==> src/rtl/mem_arb_pkg.sv <==
// Shared types and constants for the fetch/data memory arbiter.
// State encoding, requester IDs and the default bus timeout.
package mem_arb_pkg;

    typedef enum logic [1:0] {
        IDLE,
        BUSY,
        DONE
    } state_t;

    localparam logic REQ_F = 1'b0;
    localparam logic REQ_D = 1'b1;

    localparam int TIMEOUT_DEF = 16;

endpackage

==> src/rtl/mem_arbiter.sv <==
// Round-robin arbiter sharing one memory port between fetch and data.
// Latches the winner, holds it on the bus until ack or timeout, pulses Rdy.
module mem_arbiter
    import mem_arb_pkg::*;
#(
    parameter int TIMEOUT = TIMEOUT_DEF
) (
    input  logic        iClk,
    input  logic        iRst,
    input  logic        iF_Req,
    input  logic [31:0] iF_Addr,
    output logic        oF_Rdy,
    output logic [31:0] oF_RData,
    input  logic        iD_Req,
    input  logic        iD_Write,
    input  logic [31:0] iD_Addr,
    input  logic [31:0] iD_WData,
    output logic        oD_Rdy,
    output logic [31:0] oD_RData,
    output logic        oErr,
    output logic        oMem_Req,
    output logic        oMem_Write,
    output logic [31:0] oMem_Addr,
    output logic [31:0] oMem_WData,
    input  logic        iMem_Ack,
    input  logic [31:0] iMem_RData
);

    localparam int CW = (TIMEOUT > 2) ? $clog2(TIMEOUT) : 1;
    localparam logic [CW-1:0] CNT_LAST = CW'(TIMEOUT - 1);

    state_t        state_q;
    state_t        state_d;
    logic          owner_q;
    logic          last_q;
    logic          err_q;
    logic          write_q;
    logic [CW-1:0] cnt_q;
    logic [31:0]   addr_q;
    logic [31:0]   wdata_q;
    logic [31:0]   f_rdata_q;
    logic [31:0]   d_rdata_q;

    logic any_req;
    logic pick_d;

    // D wins alone, or on a tie when F was granted last
    assign any_req = iF_Req | iD_Req;
    assign pick_d  = iD_Req & (~iF_Req | (last_q == REQ_F));

    always_ff @(posedge iClk) begin
        if (iRst) begin
            state_q <= IDLE;
        end else begin
            state_q <= state_d;
        end
    end

    always_comb begin
        state_d = state_q;
        unique case (state_q)
            IDLE: begin
                if (any_req) begin
                    state_d = BUSY;
                end
            end
            BUSY: begin
                if (iMem_Ack || (cnt_q == CNT_LAST)) begin
                    state_d = DONE;
                end
            end
            DONE:    state_d = IDLE;
            default: state_d = IDLE;
        endcase
    end

    always_ff @(posedge iClk) begin
        if (iRst) begin
            owner_q   <= REQ_F;
            last_q    <= REQ_D;
            err_q     <= 1'b0;
            write_q   <= 1'b0;
            cnt_q     <= '0;
            addr_q    <= '0;
            wdata_q   <= '0;
            f_rdata_q <= '0;
            d_rdata_q <= '0;
        end else begin
            unique case (state_q)
                IDLE: begin
                    if (any_req) begin
                        owner_q <= pick_d;
                        last_q  <= pick_d;
                        addr_q  <= pick_d ? iD_Addr : iF_Addr;
                        write_q <= pick_d & iD_Write;
                        wdata_q <= pick_d ? iD_WData : '0;
                        cnt_q   <= '0;
                        err_q   <= 1'b0;
                    end
                end
                BUSY: begin
                    if (iMem_Ack) begin
                        err_q <= 1'b0;
                        if (!write_q) begin
                            if (owner_q == REQ_D) begin
                                d_rdata_q <= iMem_RData;
                            end else begin
                                f_rdata_q <= iMem_RData;
                            end
                        end
                    end else if (cnt_q == CNT_LAST) begin
                        err_q <= 1'b1;
                    end else begin
                        cnt_q <= cnt_q + 1'b1;
                    end
                end
                default: begin
                end
            endcase
        end
    end

    always_comb begin
        oMem_Req   = (state_q == BUSY);
        oMem_Write = (state_q == BUSY) & write_q;
        oF_Rdy     = (state_q == DONE) & (owner_q == REQ_F);
        oD_Rdy     = (state_q == DONE) & (owner_q == REQ_D);
        oErr       = (state_q == DONE) & err_q;
    end

    assign oMem_Addr  = addr_q;
    assign oMem_WData = wdata_q;
    assign oF_RData   = f_rdata_q;
    assign oD_RData   = d_rdata_q;

endmodule

==> config.mk <==
export PLATFORM = ihp-sg13g2
export DESIGN_NAME = mem_arbiter
export DESIGN_NICKNAME = d
export VERILOG_FILES = /design/src/rtl/mem_arb_pkg.sv /design/src/rtl/mem_arbiter.sv
export SDC_FILE = /design/constraint.sdc
export NUM_CORES = 1
export LEC_CHECK = 0
export BUFFER_PORTS_ARGS = -buffer_cell sg13g2_buf_4
export CAP_MARGIN = 20
export CORE_UTILIZATION = 55
export CTS_CLUSTER_SIZE = 8
export DETAILED_ROUTE_END_ITERATION = 16
export PLACE_DENSITY_LB_ADDON = 0.2
export SYNTH_ARGS = -nofsm -noshare
export SYNTH_HDL_FRONTEND = slang
export SYNTH_SLANG_ARGS = --single-unit
==> constraint.sdc <==
create_clock -name iClk -period 1.7 [get_ports iClk]
set_input_delay 0 -clock iClk [delete_from_list [all_inputs] [get_ports iClk]]
set_output_delay 0 -clock iClk [all_outputs]
set_load 0.02 [all_outputs]
# Yosys cells after proc, flatten, opt, wreduce, memory -nomap -nowiden
# Index checks and enable logic that the tools add are counted.
[op_classes]
eq_ne = 8
addsub = 1
bitwise_logic = 12
order_cmp = 0
muxes = 13
shifts = 0
n_div = 0
n_reduce_logical = 9
multipliers = 0
[op_table]
columns = ["cell", "count"]
rows = [
  ["32-bit 2-to-1 mux", 2],
  ["4-bit 2-to-1 mux", 3],
  ["4-bit AND reduction", 3],
  ["4-bit one-hot mux with 2 select lines", 1],
  ["1-bit bitwise AND", 6],
  ["2-bit != test (second input constant)", 3],
  ["4-bit by 1-bit adder with 4-bit output (second input constant)", 1],
  ["4-bit == test (second input constant)", 1],
  ["2-bit 2-to-1 mux", 2],
  ["1-bit inverter", 4],
  ["2-bit one-hot mux with 2 select lines", 1],
  ["2-bit AND reduction", 2],
  ["1-bit 2-to-1 mux", 3],
  ["3-bit by 1-bit != test with 1-bit output (second input constant)", 1],
  ["3-bit AND reduction", 1],
  ["2-bit by 1-bit == test with 1-bit output (second input constant)", 1],
  ["2-bit == test (second input constant)", 1],
  ["2-bit logical NOT", 1],
  ["2-bit by 1-bit != test with 1-bit output (second input constant)", 1],
  ["1-bit OR", 2],
  ["1-bit one-hot mux with 2 select lines", 1],
  ["2-bit nonzero test", 1],
  ["1-bit logical OR", 1],
]
[totals]
n_memories = 0
rom_bits = 0
latch_bits = 0
wordCells = 53
in_bits = 134
ram_bits = 0
out_inout_bits = 133
ff_bits = 138

# Depth between registers and ports, before layout
# Gate-level depths: netlist of run 1.
[depth]
word_depth = 4
depth_mapped = 8
mapped_depth_nobuf = 4

# Worst setup path before layout of run 1
# No wires, ideal clock.
[synth_path]
kind = "register to register"
startpoint = "register state_q[0]"
endpoint = "register f_rdata_q[10], in the netlist oF_RData[10]"
stages_incl_launch_ff = 7
path_slack_ns = 0.549
period_less_slack_ns = 1.151
t_required_ns = 1.578
arrival_ns = 1.030
setup_ns = 0.122
path_cell_list = "dfrbpq_1 buf_16 nand2b_2 buf_8 nor4_2 buf_8 mux2_1"
[synth_between]
elab_chain_cells = 2
[synth_rtl]
columns = ["element", "line", "source"]
rows = [
  ["from (decl)", "mem_arbiter.sv:32", "state_t state_q;"],
  ["from (signal assigned)", "mem_arbiter.sv:55", "state_q <= state_d;"],
  ["2-bit by 1-bit == test with 1-bit output", "mem_arbiter.sv:89", "unique case (state_q)"],
  ["4-bit AND reduction (no line)", "n/a", ""],
  ["to (signal assigned)", "mem_arbiter.sv:108", "f_rdata_q <= iMem_RData;"],
  ["to (decl)", "mem_arbiter.sv:41", "logic [31:0] f_rdata_q;"],
]
# No other way between the ends.
# A chain may end at the register's enable or synchronous reset.

# Worst setup path after layout of run 1
[layout_path]
startpoint = "input iRst"
endpoint = "register addr_q[22], in the netlist oMem_Addr[22]"
[layout_lines]
columns = ["element", "line", "source"]
rows = [
  ["from (decl)", "mem_arbiter.sv:9", "input logic iRst,"],
  ["to (signal assigned)", "mem_arbiter.sv:94", "addr_q <= pick_d ? iD_Addr : iF_Addr;"],
  ["to (decl)", "mem_arbiter.sv:39", "logic [31:0] addr_q;"],
]
# No word-level cell between the ends.

==> results of run 1 <==
==> timing repair <==
item / CTS / global route
endpoints found under the hold margin: 135 / 1
gates resized for setup: 0 / 6
setup endpoints to repair: 0 / 19
hold buffers: 121 / 1
==> final timing paths <==
check | depth (start not counted) | start | to
setup reg to reg | 7 | state_q[0]$_SDFFE_PP0P_ | oMem_Addr[11]$_SDFFE_PP0P_
hold reg to reg | 2 | oMem_WData[11]$_SDFFE_PP0P_ | oMem_WData[11]$_SDFFE_PP0P_
hold / removal | 4 | iD_Addr[25] | oMem_Addr[25]$_SDFFE_PP0P_
setup / recovery | 8 | iRst | oMem_Addr[22]$_SDFFE_PP0P_
==> worst reg2reg max path, stage by stage, from the launching register on <==
cell,delay [ns]
dfrbpq_1,0.22
buf_2,0.15
or2_2,0.14
buf_2,0.14
buf_2,0.15
a221oi_1,0.06
a221oi_1,0.18
dlygate4sd3_1,0.42
==> report_power, final <==
group | total [uW] | switching [uW] | internal, uW
Sequential | 4700 | 84.6 | 4620
Clock | 4150 | 1340 | 2810
Combinational | 1370 | 685 | 687
==> Yosys cell counts (all sizes together) <==
library cell | count | area share [%]
mux2 | 64 | 9.3
inv | 74 | 3.2
and4 | 1 | 0.12
or4 | 2 | 0.23
or2 | 1 | 0.072
nor4 | 3 | 0.35
nor2b | 97 | 7.0
a21oi | 7 | 0.51
nor2 | 5 | 0.29
or3 | 2 | 0.22
nand2b | 3 | 0.26
nand3 | 3 | 0.22
dfrbpq | 138 | 54
a221oi | 66 | 7.6
and2 | 34 | 2.5
nand4 | 34 | 3.0
o21ai | 71 | 5.1
nor3 | 6 | 0.43
tiehi | 1 | 0.058
buf | 70 | 5.4
nand2 | 4 | 0.23
==> layer usage <==
layer | track usage (%) | wire [um] | vias to the layer above
Metal1 | - | - | 3589
Metal3 | 23.5 | 17900 | 859
Metal2 | 50.6 | 23800 | 4141
Metal5 | 0 | 65 | -
Metal4 | 2.78 | 6530 | 15
==> sequential cells by signal, indices dropped and copies added, names as in the netlist <==
name and cells:
err_q 1, write_q 1, last_q 1, oD_RData 32
oMem_Addr 32, state_q 2, owner_q 1, oMem_WData 32
cnt_q 4, oF_RData 32
==> per-stage QoR <==
step | util [%] | instances | hold slack [ns] | worst slack, ns | cell area [um^2]
2_1_floorplan | - | 823 | 0.105 | 0.549 | 13500
3_3_place_gp | 78.5 | 1118 | 0.171 | 0.416 | 17400
3_5_place_dp | 78.5 | 1118 | 0.174 | 0.377 | 17400
4_1_cts | 94.4 | 1298 | 0.000406 | 0.0687 | 21000
5_1_grt | 94.6 | 1299 | 0.0278 | 0.0320 | 21000
6_report | 94.6 | 1299 | 0.0318 | 0.116 | 21000
==> cells by family after synthesis <==
group	after synthesis	share of synthesized area, %
AND/OR/NAND/NOR	195	14.8
AO/OA/AOI/OAI	144	13.3
buffers and inverters	144	8.60
flip-flops	138	53.9
multiplexers	64	9.29
other	1	0.0579
==> final cells by class <==
class,instances,area (um^2)
Sequential cell,138,6760
Timing Repair Buffer,487,6580
Multi-Input combinational cell,403,4700
Clock buffer,49,1500
Fill cell,385,1210
Tie cell,138,1000
Inverter,74,405
Clock inverter,10,54.4
==> key figures, run 1 <==
Power and ir drop
  • Worst VDD drop: 6.30 mV
  • Leakage: 0.352 uW
  • Final Total Pwr: 10,200 uW
  • Pwr per Cell Area: 487 mW/mm^2

STA
  • Worst slew pin tran: 0.382 ns
  • Max-fanout violation count: 1
  • Post-route clock period utilization: 93.2%
  • Slew HR: 84.8%
  • Minimum clock period: 1.58 ns
  • Final Hold Viols: 0
  • RSZ-0062 raised after global routing: no
  • Final setup viols: 0
  • Max Clock Skew: 0.00849 ns
  • Max Slew Vio Count: 0
  • Setup_tns: 0 ns
  • FMAX: 0.631 GHz

Global routing
  • Maximum number of pins on one net before global-route repair: 17
  • Number of global-route vias before repair: 8,248
  • All-Layer GR Usage: 18.4%
  • Global-route wire length before repair: 69.6 mm
  • Initial antenna violation count: 0
  • GR Overflow Total: 0

Logic synthesis
  • YS warnings: 1
  • Sequential share of the synthesized area: 53.9%
  • Flops & latches, synth: 138
  • Gate Count Post-Synth: 686
  • Post-Syn Area: 0.0125 mm^2
  • Per-instance average area after synthesis: 18.3 um^2
  • Distinct cells, synth: 30

Critical path
  • Slowest Stage Delay on Critical Path: 0.43 ns
  • Crit Path Category: input pin to register
  • CP Max Fanout: 8
  • Critical Path RT: 1.94 ns
  • Slowest CP cell: dlygate4sd3_1
  • Reg2reg setup slack: 0.12 ns
  • CP Capture Type: register
  • Critical-path cell list: dlygate4sd3_1 > buf_4 > buf_2 > buf_1 > buf_1 > buf_1 > a221oi_1 > dlygate4sd3_1
  • WP buf/inv: 7
  • Delay-heaviest family, CP: buffers and inverters
  • Crit start category: input pin
  • Most frequent CP cell: buf_1
  • Crit path DAT: 1.83 ns

Cells and area
  • Most common cell after layout, fill and taps aside: buf_4
  • Final-stage net count: 1,425
  • Most frequent cells in the layout: buf_4 (266), dfrbpq_1 (138), tiehi (138)
  • Share of layout cells above drive strength 1: 25.4%
  • N_diodes: 0
  • Area Overhead vs Synth: 67.6%

CTS
  • Postcts setup bufs: 0
  • H-tree levels: 5
  • Root buffer cell: buf_8
  • Clock Sinks: 138
  • CTS Buf Count: 49
  • CTS max path bufs: 3
  • CTS tree: done
  • Worst skew pair latency: 0.37 ns
  • Clk slew on worst S/H paths: 0.03 ns

Drt
  • Post-DR wirelength/cell: 37.2 um
  • DR pass1 iterations: 5
  • Routed Wire Length: 48.3 mm
  • Routed Antenna Nets: 0
  • DR vias/cell: 6.62
  • DRC Markers: 0
  • Via count: 8,604
  • Initial DRC count: 1,060

Floorplanning
  • Core Area: 0.0222 mm^2
  • Core Rows: 39
  • Area of the die: 0.0346 mm^2
  • Die W: 186 um
  • Die Y: 186 um
  • Io pins: 267
  • Initial Util: 56.4%
  • Well Taps: 0

Run
  • Max-Cap Viols: 0

Worst hold path
  • Worst Hold Class: input pin to register

Status
  • Failing checks: fanout limit
  • Outcome: finished, violations left

Place
  • Post-DP HPWL: 25.2 mm
  • Global placement routability congestion: 0.579
  • IO buf count: 266
Power figures use the tool's default switching activity.
==> run 2, diff against run 1 <==
==> constraint.sdc (replaced) <==
create_clock -name iClk -period 1.95 [get_ports iClk]
set_input_delay 0 -clock iClk [delete_from_list [all_inputs] [get_ports iClk]]
set_output_delay 0 -clock iClk [all_outputs]
set_load 0.02 [all_outputs]
==> run 2 against run 1 <==
  * The flow still finishes with violations (fanout limit)
  * First-iteration DRC count decreased by 12%
  * Utilization is essentially flat
  * Register-to-register slack got worse by 0.06 ns
  * Clock skew up 0.0018 ns
  * Sequential share of layout area hardly changed
  * Combinational power fell by 13%
  * Via count fell by 2.2%
  * Final cell count decreased by 0.38%
  * Global-route usage fell by 0.25 points
  * Clock power decreased by 13%
  * Non-clock buffer count is 5 lower
  * Flip-flop and latch count is the same
  * Critical path type is now register to register
  * Highest routed layer unchanged
==> key figures, run 2 (synthesis results as in run 1) <==
STA
  • Worst slew pin tran: 0.544 ns (was 0.382 ns)
  • FMAX: 0.527 GHz
  • Max Slew Vio Count: 0 (unchanged)
  • Slew HR: 78.3% (was 84.8%)
  • Minimum clock period: 1.90 ns
  • Post-route clock period utilization: 97.4%
  • RSZ-0062 raised after global routing: no (unchanged)
  • Final Hold Viols: 0 (unchanged)
  • Max Clock Skew: 0.0102 ns (was 0.00849 ns)
  • Worst Setup Slack, final: 0.0513 ns (was 0.116 ns)
  • Final setup viols: 0 (unchanged)
  • Max-fanout violation count: 1 (unchanged)
  • Setup_tns: 0 ns (unchanged)

CTS
  • CTS tree: done (unchanged)
  • Worst skew pair latency: 0.37 ns (about the same)
  • CTS Buf Count: 49 (unchanged)
  • CTS max path bufs: 3 (unchanged)
  • Clock Sinks: 138 (unchanged)
  • Root buffer cell: buf_8 (unchanged)
  • Clk slew on worst S/H paths: 0.03 ns (about the same)
  • H-tree levels: 5 (unchanged)

Floorplanning
  • Die Y: 186 um (unchanged)
  • Die W: 186 um (unchanged)
  • Core Area: 0.0222 mm^2 (unchanged)
  • Initial Util: 56.4% (unchanged)
  • Area of the die: 0.0346 mm^2 (unchanged)
  • Io pins: 267 (unchanged)
  • Core Rows: 39 (unchanged)
  • Well Taps: 0 (unchanged)

Critical path
  • Crit start category: register (was input pin)
  • Crit Path Category: register to register (was input pin to register)
  • Crit path DAT: 2.14 ns (was 1.83 ns)
  • Critical-path cell list: buf_1 > nand2b_2 > inv_1 > nand4_1 > buf_2 > buf_1 > mux2_1 (was dlygate4sd3_1 > buf_4 > buf_2 > buf_1 > buf_1 > buf_1 > a221oi_1 > dlygate4sd3_1)
  • Critical Path RT: 2.19 ns (was 1.94 ns)
  • WP buf/inv: 4 (was 7)
  • R2R depth: 7 (unchanged)
  • Reg2reg end: oD_RData[24]$_SDFFE_PP0P_ (was oMem_Addr[11]$_SDFFE_PP0P_)
  • Worst reg2reg path startpoint: state_q[0]$_SDFFE_PP0P_ (unchanged)
  • End of the critical path: oD_RData[24]$_SDFFE_PP0P_ (was oMem_Addr[22]$_SDFFE_PP0P_)
  • CP Max Fanout: 8 (unchanged)
  • Stages on the worst setup path: 7 (was 8)
  • Critical path origin: state_q[0]$_SDFFE_PP0P_ (was iRst)
  • Delay-heaviest family, CP: buffers and inverters (unchanged)
  • Slowest Stage Delay on Critical Path: 0.49 ns (was 0.43 ns)
  • Slowest CP cell: nand4_1 (was dlygate4sd3_1)
  • Most frequent CP cell: buf_1 (unchanged)
  • CP Capture Type: register (unchanged)
  • Reg2reg setup slack: 0.05 ns (was 0.12 ns)

Drt
  • DR vias/cell: 6.51 (was 6.62)
  • Length of routed Metal3 wiring: 17.3 mm (was 17.9 mm)
  • Metal4 wire length: 5.67 mm (was 6.53 mm)
  • Routed Antenna Nets: 0 (unchanged)
  • DR pass1 iterations: 5 (unchanged)
  • Initial DRC count: 938 (was 1,060)
  • Metal2 wire length: 24.3 mm (was 23.8 mm)
  • DRC Markers: 0 (unchanged)
  • Via count: 8,419 (was 8,604)
  • Post-DR wirelength/cell: 36.6 um (was 37.2 um)
  • Routed Wire Length: 47.4 mm (was 48.3 mm)

Place
  • Placed cells: 1,111 (was 1,118)
  • Setup slack at placement: 0.330 ns (was 0.377 ns)
  • Global placement routability congestion: 0.575 (was 0.579)
  • Post-DP HPWL: 24.5 mm (was 25.2 mm)
  • IO buf count: 266 (unchanged)

Global routing
  • All-Layer GR Usage: 18.2% (was 18.4%)
  • Maximum number of pins on one net before global-route repair: 17 (unchanged)
  • Global-route wire length before repair: 69.0 mm (was 69.6 mm)
  • Initial antenna violation count: 0 (unchanged)
  • Number of global-route vias before repair: 8,192 (was 8,248)
  • GR Overflow Total: 0 (unchanged)

Status
  • Failing checks: fanout limit (unchanged)
  • Outcome: finished, violations left (unchanged)

Cells and area
  • Area Overhead vs Synth: 67.5% (was 67.6%)
  • Final std cells w/o fill: 1,294 (was 1,299)
  • N_diodes: 0 (unchanged)
  • Final-stage net count: 1,420 (was 1,425)
  • Share of layout cells above drive strength 1: 25.7% (was 25.4%)
  • Utilization after layout: 94.5% (was 94.6%)
  • Most common cell after layout, fill and taps aside: buf_4 (unchanged)
  • Final-layout fill cell count: 400 (was 385)
  • Most frequent cells in the layout: buf_4 (267), dfrbpq_1 (138), tiehi (138) (was buf_4 (266), dfrbpq_1 (138), tiehi (138))

Power and ir drop
  • Final Total Pwr: 8910 uW (was 10,200 uW)
  • Leakage: 0.352 uW (about the same)
  • Worst VDD drop: 5.11 mV (was 6.30 mV)
  • Pwr per Cell Area: 424 mW/mm^2 (was 487 mW/mm^2)

Worst hold path
  • Worst Hold Class: input pin to register (unchanged)
  • Worst hold stages: 4 (unchanged)

Run
  • Max-Cap Viols: 0 (unchanged)
==> run 2: cell count changes in the layout (fill, tap and decap cells not counted), sizes merged <==
cell / change
buf: -7
dlygate4sd3: +2
==> run 2: area by class of cell <==
type	instances	area (um^2)	area share, %
clock buffers	49	1500	7.16
clock inverters	10	54.4	0.259
inverters	74	405	1.93
multi-input cells	403	4700	22.4
flip-flops and latches	138	6760	32.2
tie cells	138	1000	4.77
repair buffers	482	6580	31.3
==> run 2: what timing repair did <==
item	CTS	global route
gates resized for setup	0	4
setup endpoints to repair	0	9
hold endpoints to repair	134	0
hold buffers	124	0
setup buffers	0	0
==> run 2: report_power, final <==
part	internal (uW)	total [uW]	switching (uW)
Clock	2450	3630	1180
Sequential	4020	4100	72.1
Combinational	600	1190	590
==> run 2: metal layers <==
metal   GRT usage, %  vias to the layer above  share of wire [%]
Metal5             0                        -               0.12
Metal4          3.63                       18                 12
Metal3          22.8                      722                 37
Metal2          49.5                     4092                 51
Metal1             -                     3587                  -
==> run 2: through the flow <==
stage               cell area, um^2  hold WS, ns
floorplan                     13500        0.105
global placement              17400        0.170
detailed placement            17400        0.174
CTS                           21000    0.0000565
global route                  21000       0.0121
finish                        21000       0.0260
==> run 2: how the worst min path moves through the flow <==
stage / from / to / slack, ns
global placement: iD_WData[14] / oMem_WData[14]$_SDFFE_PP0P_ / 0.17
CTS: iD_Addr[28] / oMem_Addr[28]$_SDFFE_PP0P_ / 0.00006
finish: iD_Addr[20] / oMem_Addr[20]$_SDFFE_PP0P_ / 0.03
floorplan: iD_WData[0] / oMem_WData[0]$_SDFFE_PP0P_ / 0.11
detailed placement: iD_WData[28] / oMem_WData[28]$_SDFFE_PP0P_ / 0.17
global route: iD_Addr[20] / oMem_Addr[20]$_SDFFE_PP0P_ / 0.01
==> run 2: worst register-to-register path: stages (launching register included) <==
cell	delay, ns
dfrbpq_1	0.23
buf_1	0.19
nand2b_2	0.10
inv_1	0.10
nand4_1	0.49
buf_2	0.24
buf_1	0.23
mux2_1	0.20
==> run 3, diff against run 2 <==
--- a/config.mk
+++ b/config.mk
@@ -7,7 +7,7 @@
 export LEC_CHECK = 0
 export BUFFER_PORTS_ARGS = -buffer_cell sg13g2_buf_4
 export CAP_MARGIN = 20
-export CORE_UTILIZATION = 55
+export CORE_UTILIZATION = 45
 export CTS_CLUSTER_SIZE = 8
 export DETAILED_ROUTE_END_ITERATION = 16
 export PLACE_DENSITY_LB_ADDON = 0.2
==> run 3 against run 2 <==
  * The flow still finishes with violations (fanout limit)
  * Sequential share of layout area down 0.26 points
  * Clock power down 4%
  * Sequential power about the same
  * Utilization down 16 points
  * Global-route usage down 6.8 points
  * Critical path depth unchanged
  * Combinational power down 5%
  * Final cell count up 1.2%
  * Power down 2.5%
  * Via count down 17%
  * First-iteration DRC count down 57%
  * Critical endpoint is now oMem_Addr[16]$_SDFFE_PP0P_
==> key figures, run 3 (synthesis results as in run 1) <==
Status
  • Outcome: finished, violations left (unchanged)
  • Failing checks: fanout limit (unchanged)

Worst hold path
  • Worst hold start: iD_Addr[25] (was iD_Addr[20])
  • Hold EP: oMem_Addr[25]$_SDFFE_PP0P_ (was oMem_Addr[20]$_SDFFE_PP0P_)
  • Worst hold stages: 4 (unchanged)
  • Worst Hold Class: input pin to register (unchanged)

Cells and area
  • Share of layout cells above drive strength 1: 24.9% (was 25.7%)
  • Area Overhead vs Synth: 68.9% (was 67.5%)
  • Multi-input gate area: 0.00469 mm^2 (was 0.00470 mm^2)
  • Most common cell after layout, fill and taps aside: buf_4 (unchanged)
  • Post-route cell area: 0.0212 mm^2 (was 0.0210 mm^2)
  • Sequential cell area: 0.00676 mm^2 (unchanged)
  • Final std cells w/o fill: 1,309 (was 1,294)
  • Final-stage net count: 1,435 (was 1,420)
  • Most frequent cells in the layout: buf_4 (266), dfrbpq_1 (138), tiehi (138) (was buf_4 (267), dfrbpq_1 (138), tiehi (138))
  • Final-layout fill cell count: 1,009 (was 400)
  • N_diodes: 0 (unchanged)

CTS
  • H-tree levels: 5 (unchanged)
  • Root buffer cell: buf_8 (unchanged)
  • CTS max path bufs: 3 (unchanged)
  • CTS tree: done (unchanged)
  • CTS Buf Count: 49 (unchanged)
  • Clk slew on worst S/H paths: 0.03 ns (about the same)
  • Worst skew pair latency: 0.37 ns (about the same)
  • Postcts setup bufs: 0 (unchanged)
  • Clock Sinks: 138 (unchanged)

Drt
  • DR vias/cell: 5.34 (was 6.51)
  • Via count: 6,985 (was 8,419)
  • Routed Antenna Nets: 0 (unchanged)
  • Metal2 wire length: 18.8 mm (was 24.3 mm)
  • Length of routed Metal3 wiring: 14.8 mm (was 17.3 mm)
  • Metal4 wire length: 1.44 mm (was 5.67 mm)
  • Top layer in use: Metal5 (unchanged)
  • DR pass1 iterations: 6 (was 5)
  • Post-DR wirelength/cell: 26.8 um (was 36.6 um)
  • DRC Markers: 0 (unchanged)
  • Initial DRC count: 408 (was 938)
  • Routed Wire Length: 35.1 mm (was 47.4 mm)

Place
  • Global placement routability congestion: 0.569 (was 0.575)
  • DP Area: 0.0174 mm^2 (about the same)
  • Setup slack at placement: 0.553 ns (was 0.330 ns)
  • IO buf count: 266 (unchanged)
  • Placed cells: 1,117 (was 1,111)
  • Post-DP HPWL: 24.7 mm (was 24.5 mm)

Critical path
  • CP Capture Type: register (unchanged)
  • Critical Path RT: 2.19 ns (about the same)
  • CP Max Fanout: 8 (unchanged)
  • Worst reg2reg path startpoint: last_q$_SDFFE_PP1P_ (was state_q[0]$_SDFFE_PP0P_)
  • Reg2reg setup slack: 0.13 ns (was 0.05 ns)
  • Crit Path Category: register to register (unchanged)
  • R2R depth: 7 (unchanged)
  • Reg2reg end: oMem_Addr[16]$_SDFFE_PP0P_ (was oD_RData[24]$_SDFFE_PP0P_)
  • Crit path DAT: 2.06 ns (was 2.14 ns)
  • Crit start category: register (unchanged)

STA
  • Max Clock Skew: 0.00684 ns (was 0.0102 ns)
  • FMAX: 0.550 GHz (was 0.527 GHz)
  • Slew HR: 88.4% (was 78.3%)
  • Worst Setup Slack, final: 0.133 ns (was 0.0513 ns)
  • Max-fanout violation count: 1 (unchanged)
  • Max Slew Vio Count: 0 (unchanged)
  • Post-route clock period utilization: 93.2% (was 97.4%)
  • RSZ-0062 raised after global routing: no (unchanged)
  • Setup_tns: 0 ns (unchanged)
  • Final setup viols: 0 (unchanged)
  • Final Hold Viols: 0 (unchanged)
  • Minimum clock period: 1.82 ns (was 1.90 ns)
  • Worst slew pin tran: 0.291 ns (was 0.544 ns)

Floorplanning
  • Die W: 202 um (was 186 um)
  • Initial Util: 46.3% (was 56.4%)
  • Die Y: 202 um (was 186 um)
  • Core Rows: 43 (was 39)
  • Well Taps: 0 (unchanged)
  • Area of the die: 0.0408 mm^2 (was 0.0346 mm^2)
  • Io pins: 267 (unchanged)
  • Core Area: 0.0271 mm^2 (was 0.0222 mm^2)

Run
  • Max-Cap Viols: 0 (unchanged)

Global routing
  • Maximum number of pins on one net before global-route repair: 17 (unchanged)
  • Number of global-route vias before repair: 7,418 (was 8,192)
  • All-Layer GR Usage: 11.4% (was 18.2%)
  • Initial antenna violation count: 0 (unchanged)
  • GR Overflow Total: 0 (unchanged)
  • Global-route wire length before repair: 53.6 mm (was 69.0 mm)

Power and ir drop
  • Leakage: 0.596 uW (was 0.352 uW)
  • Pwr per Cell Area: 411 mW/mm^2 (was 424 mW/mm^2)
  • Worst VDD drop: 6.59 mV (was 5.11 mV)
==> run 3: report_power, final <==
part	internal, uW	total [uW]	switching, uW
clock	2440	3480	1040
sequential	4030	4080	57.8
combinational	619	1130	508
==> run 3: layout make-up <==
cell class                      instances  area share, %
Sequential cell                       138           31.9
Clock inverter                         10          0.257
Inverter                               74           1.91
Tie cell                              138           4.73
Clock buffer                           49           7.10
Multi-Input combinational cell        403           22.2
Timing Repair Buffer                  497           31.9
==> run 3: timing repair <==
action | in CTS | in global routing
gates resized for setup | 0 | 4
hold endpoints to repair | 135 | 0
setup endpoints to repair | 0 | 10
hold buffers | 133 | 0
==> run 3: per-stage QoR <==
| stage | utilization, % | hold slack, ns | power (uW) |
|---|---|---|---|
| 2_1_floorplan | - | 0.105 | 4570 |
| 4_1_cts | 78.2 | 0.00434 | 8680 |
| 6_report | 78.2 | 0.0101 | 8690 |
| 5_1_grt | 78.2 | 0.0192 | 8950 |
| 3_5_place_dp | 64.4 | 0.175 | 4990 |
| 3_3_place_gp | 64.4 | 0.171 | 4980 |
==> run 3: worst max-delay path, stage by stage, from the launching register on <==
cell and delay [ns]:
dfrbpq_1 0.22, and2_1 0.18, buf_2 0.16, buf_2 0.16, o21ai_1 0.07, dlygate4sd3_1 0.39, a221oi_1 0.12, dlygate4sd3_1 0.40
==> run 3: metal layers <==
layer | GRT usage [%] | vias up
Metal1 | - | 3615
Metal5 | 0 | -
Metal3 | 17.0 | 199
Metal2 | 29.4 | 3169
Metal4 | 0.563 | 2
==> run 3: worst max path at each step <==
stage,startpoint,end,cells after the start
after floorplan,state_q[0]$_SDFFE_PP0P_,oF_RData[10]$_SDFFE_PP0P_,6
after global placement,state_q[0]$_SDFFE_PP0P_,oMem_Addr[7]$_SDFFE_PP0P_,7
after detailed placement,state_q[0]$_SDFFE_PP0P_,oMem_Addr[8]$_SDFFE_PP0P_,7
after CTS,last_q$_SDFFE_PP1P_,oMem_Addr[16]$_SDFFE_PP0P_,7
after global routing,last_q$_SDFFE_PP1P_,oMem_Addr[20]$_SDFFE_PP0P_,7
final,last_q$_SDFFE_PP1P_,oMem_Addr[16]$_SDFFE_PP0P_,7
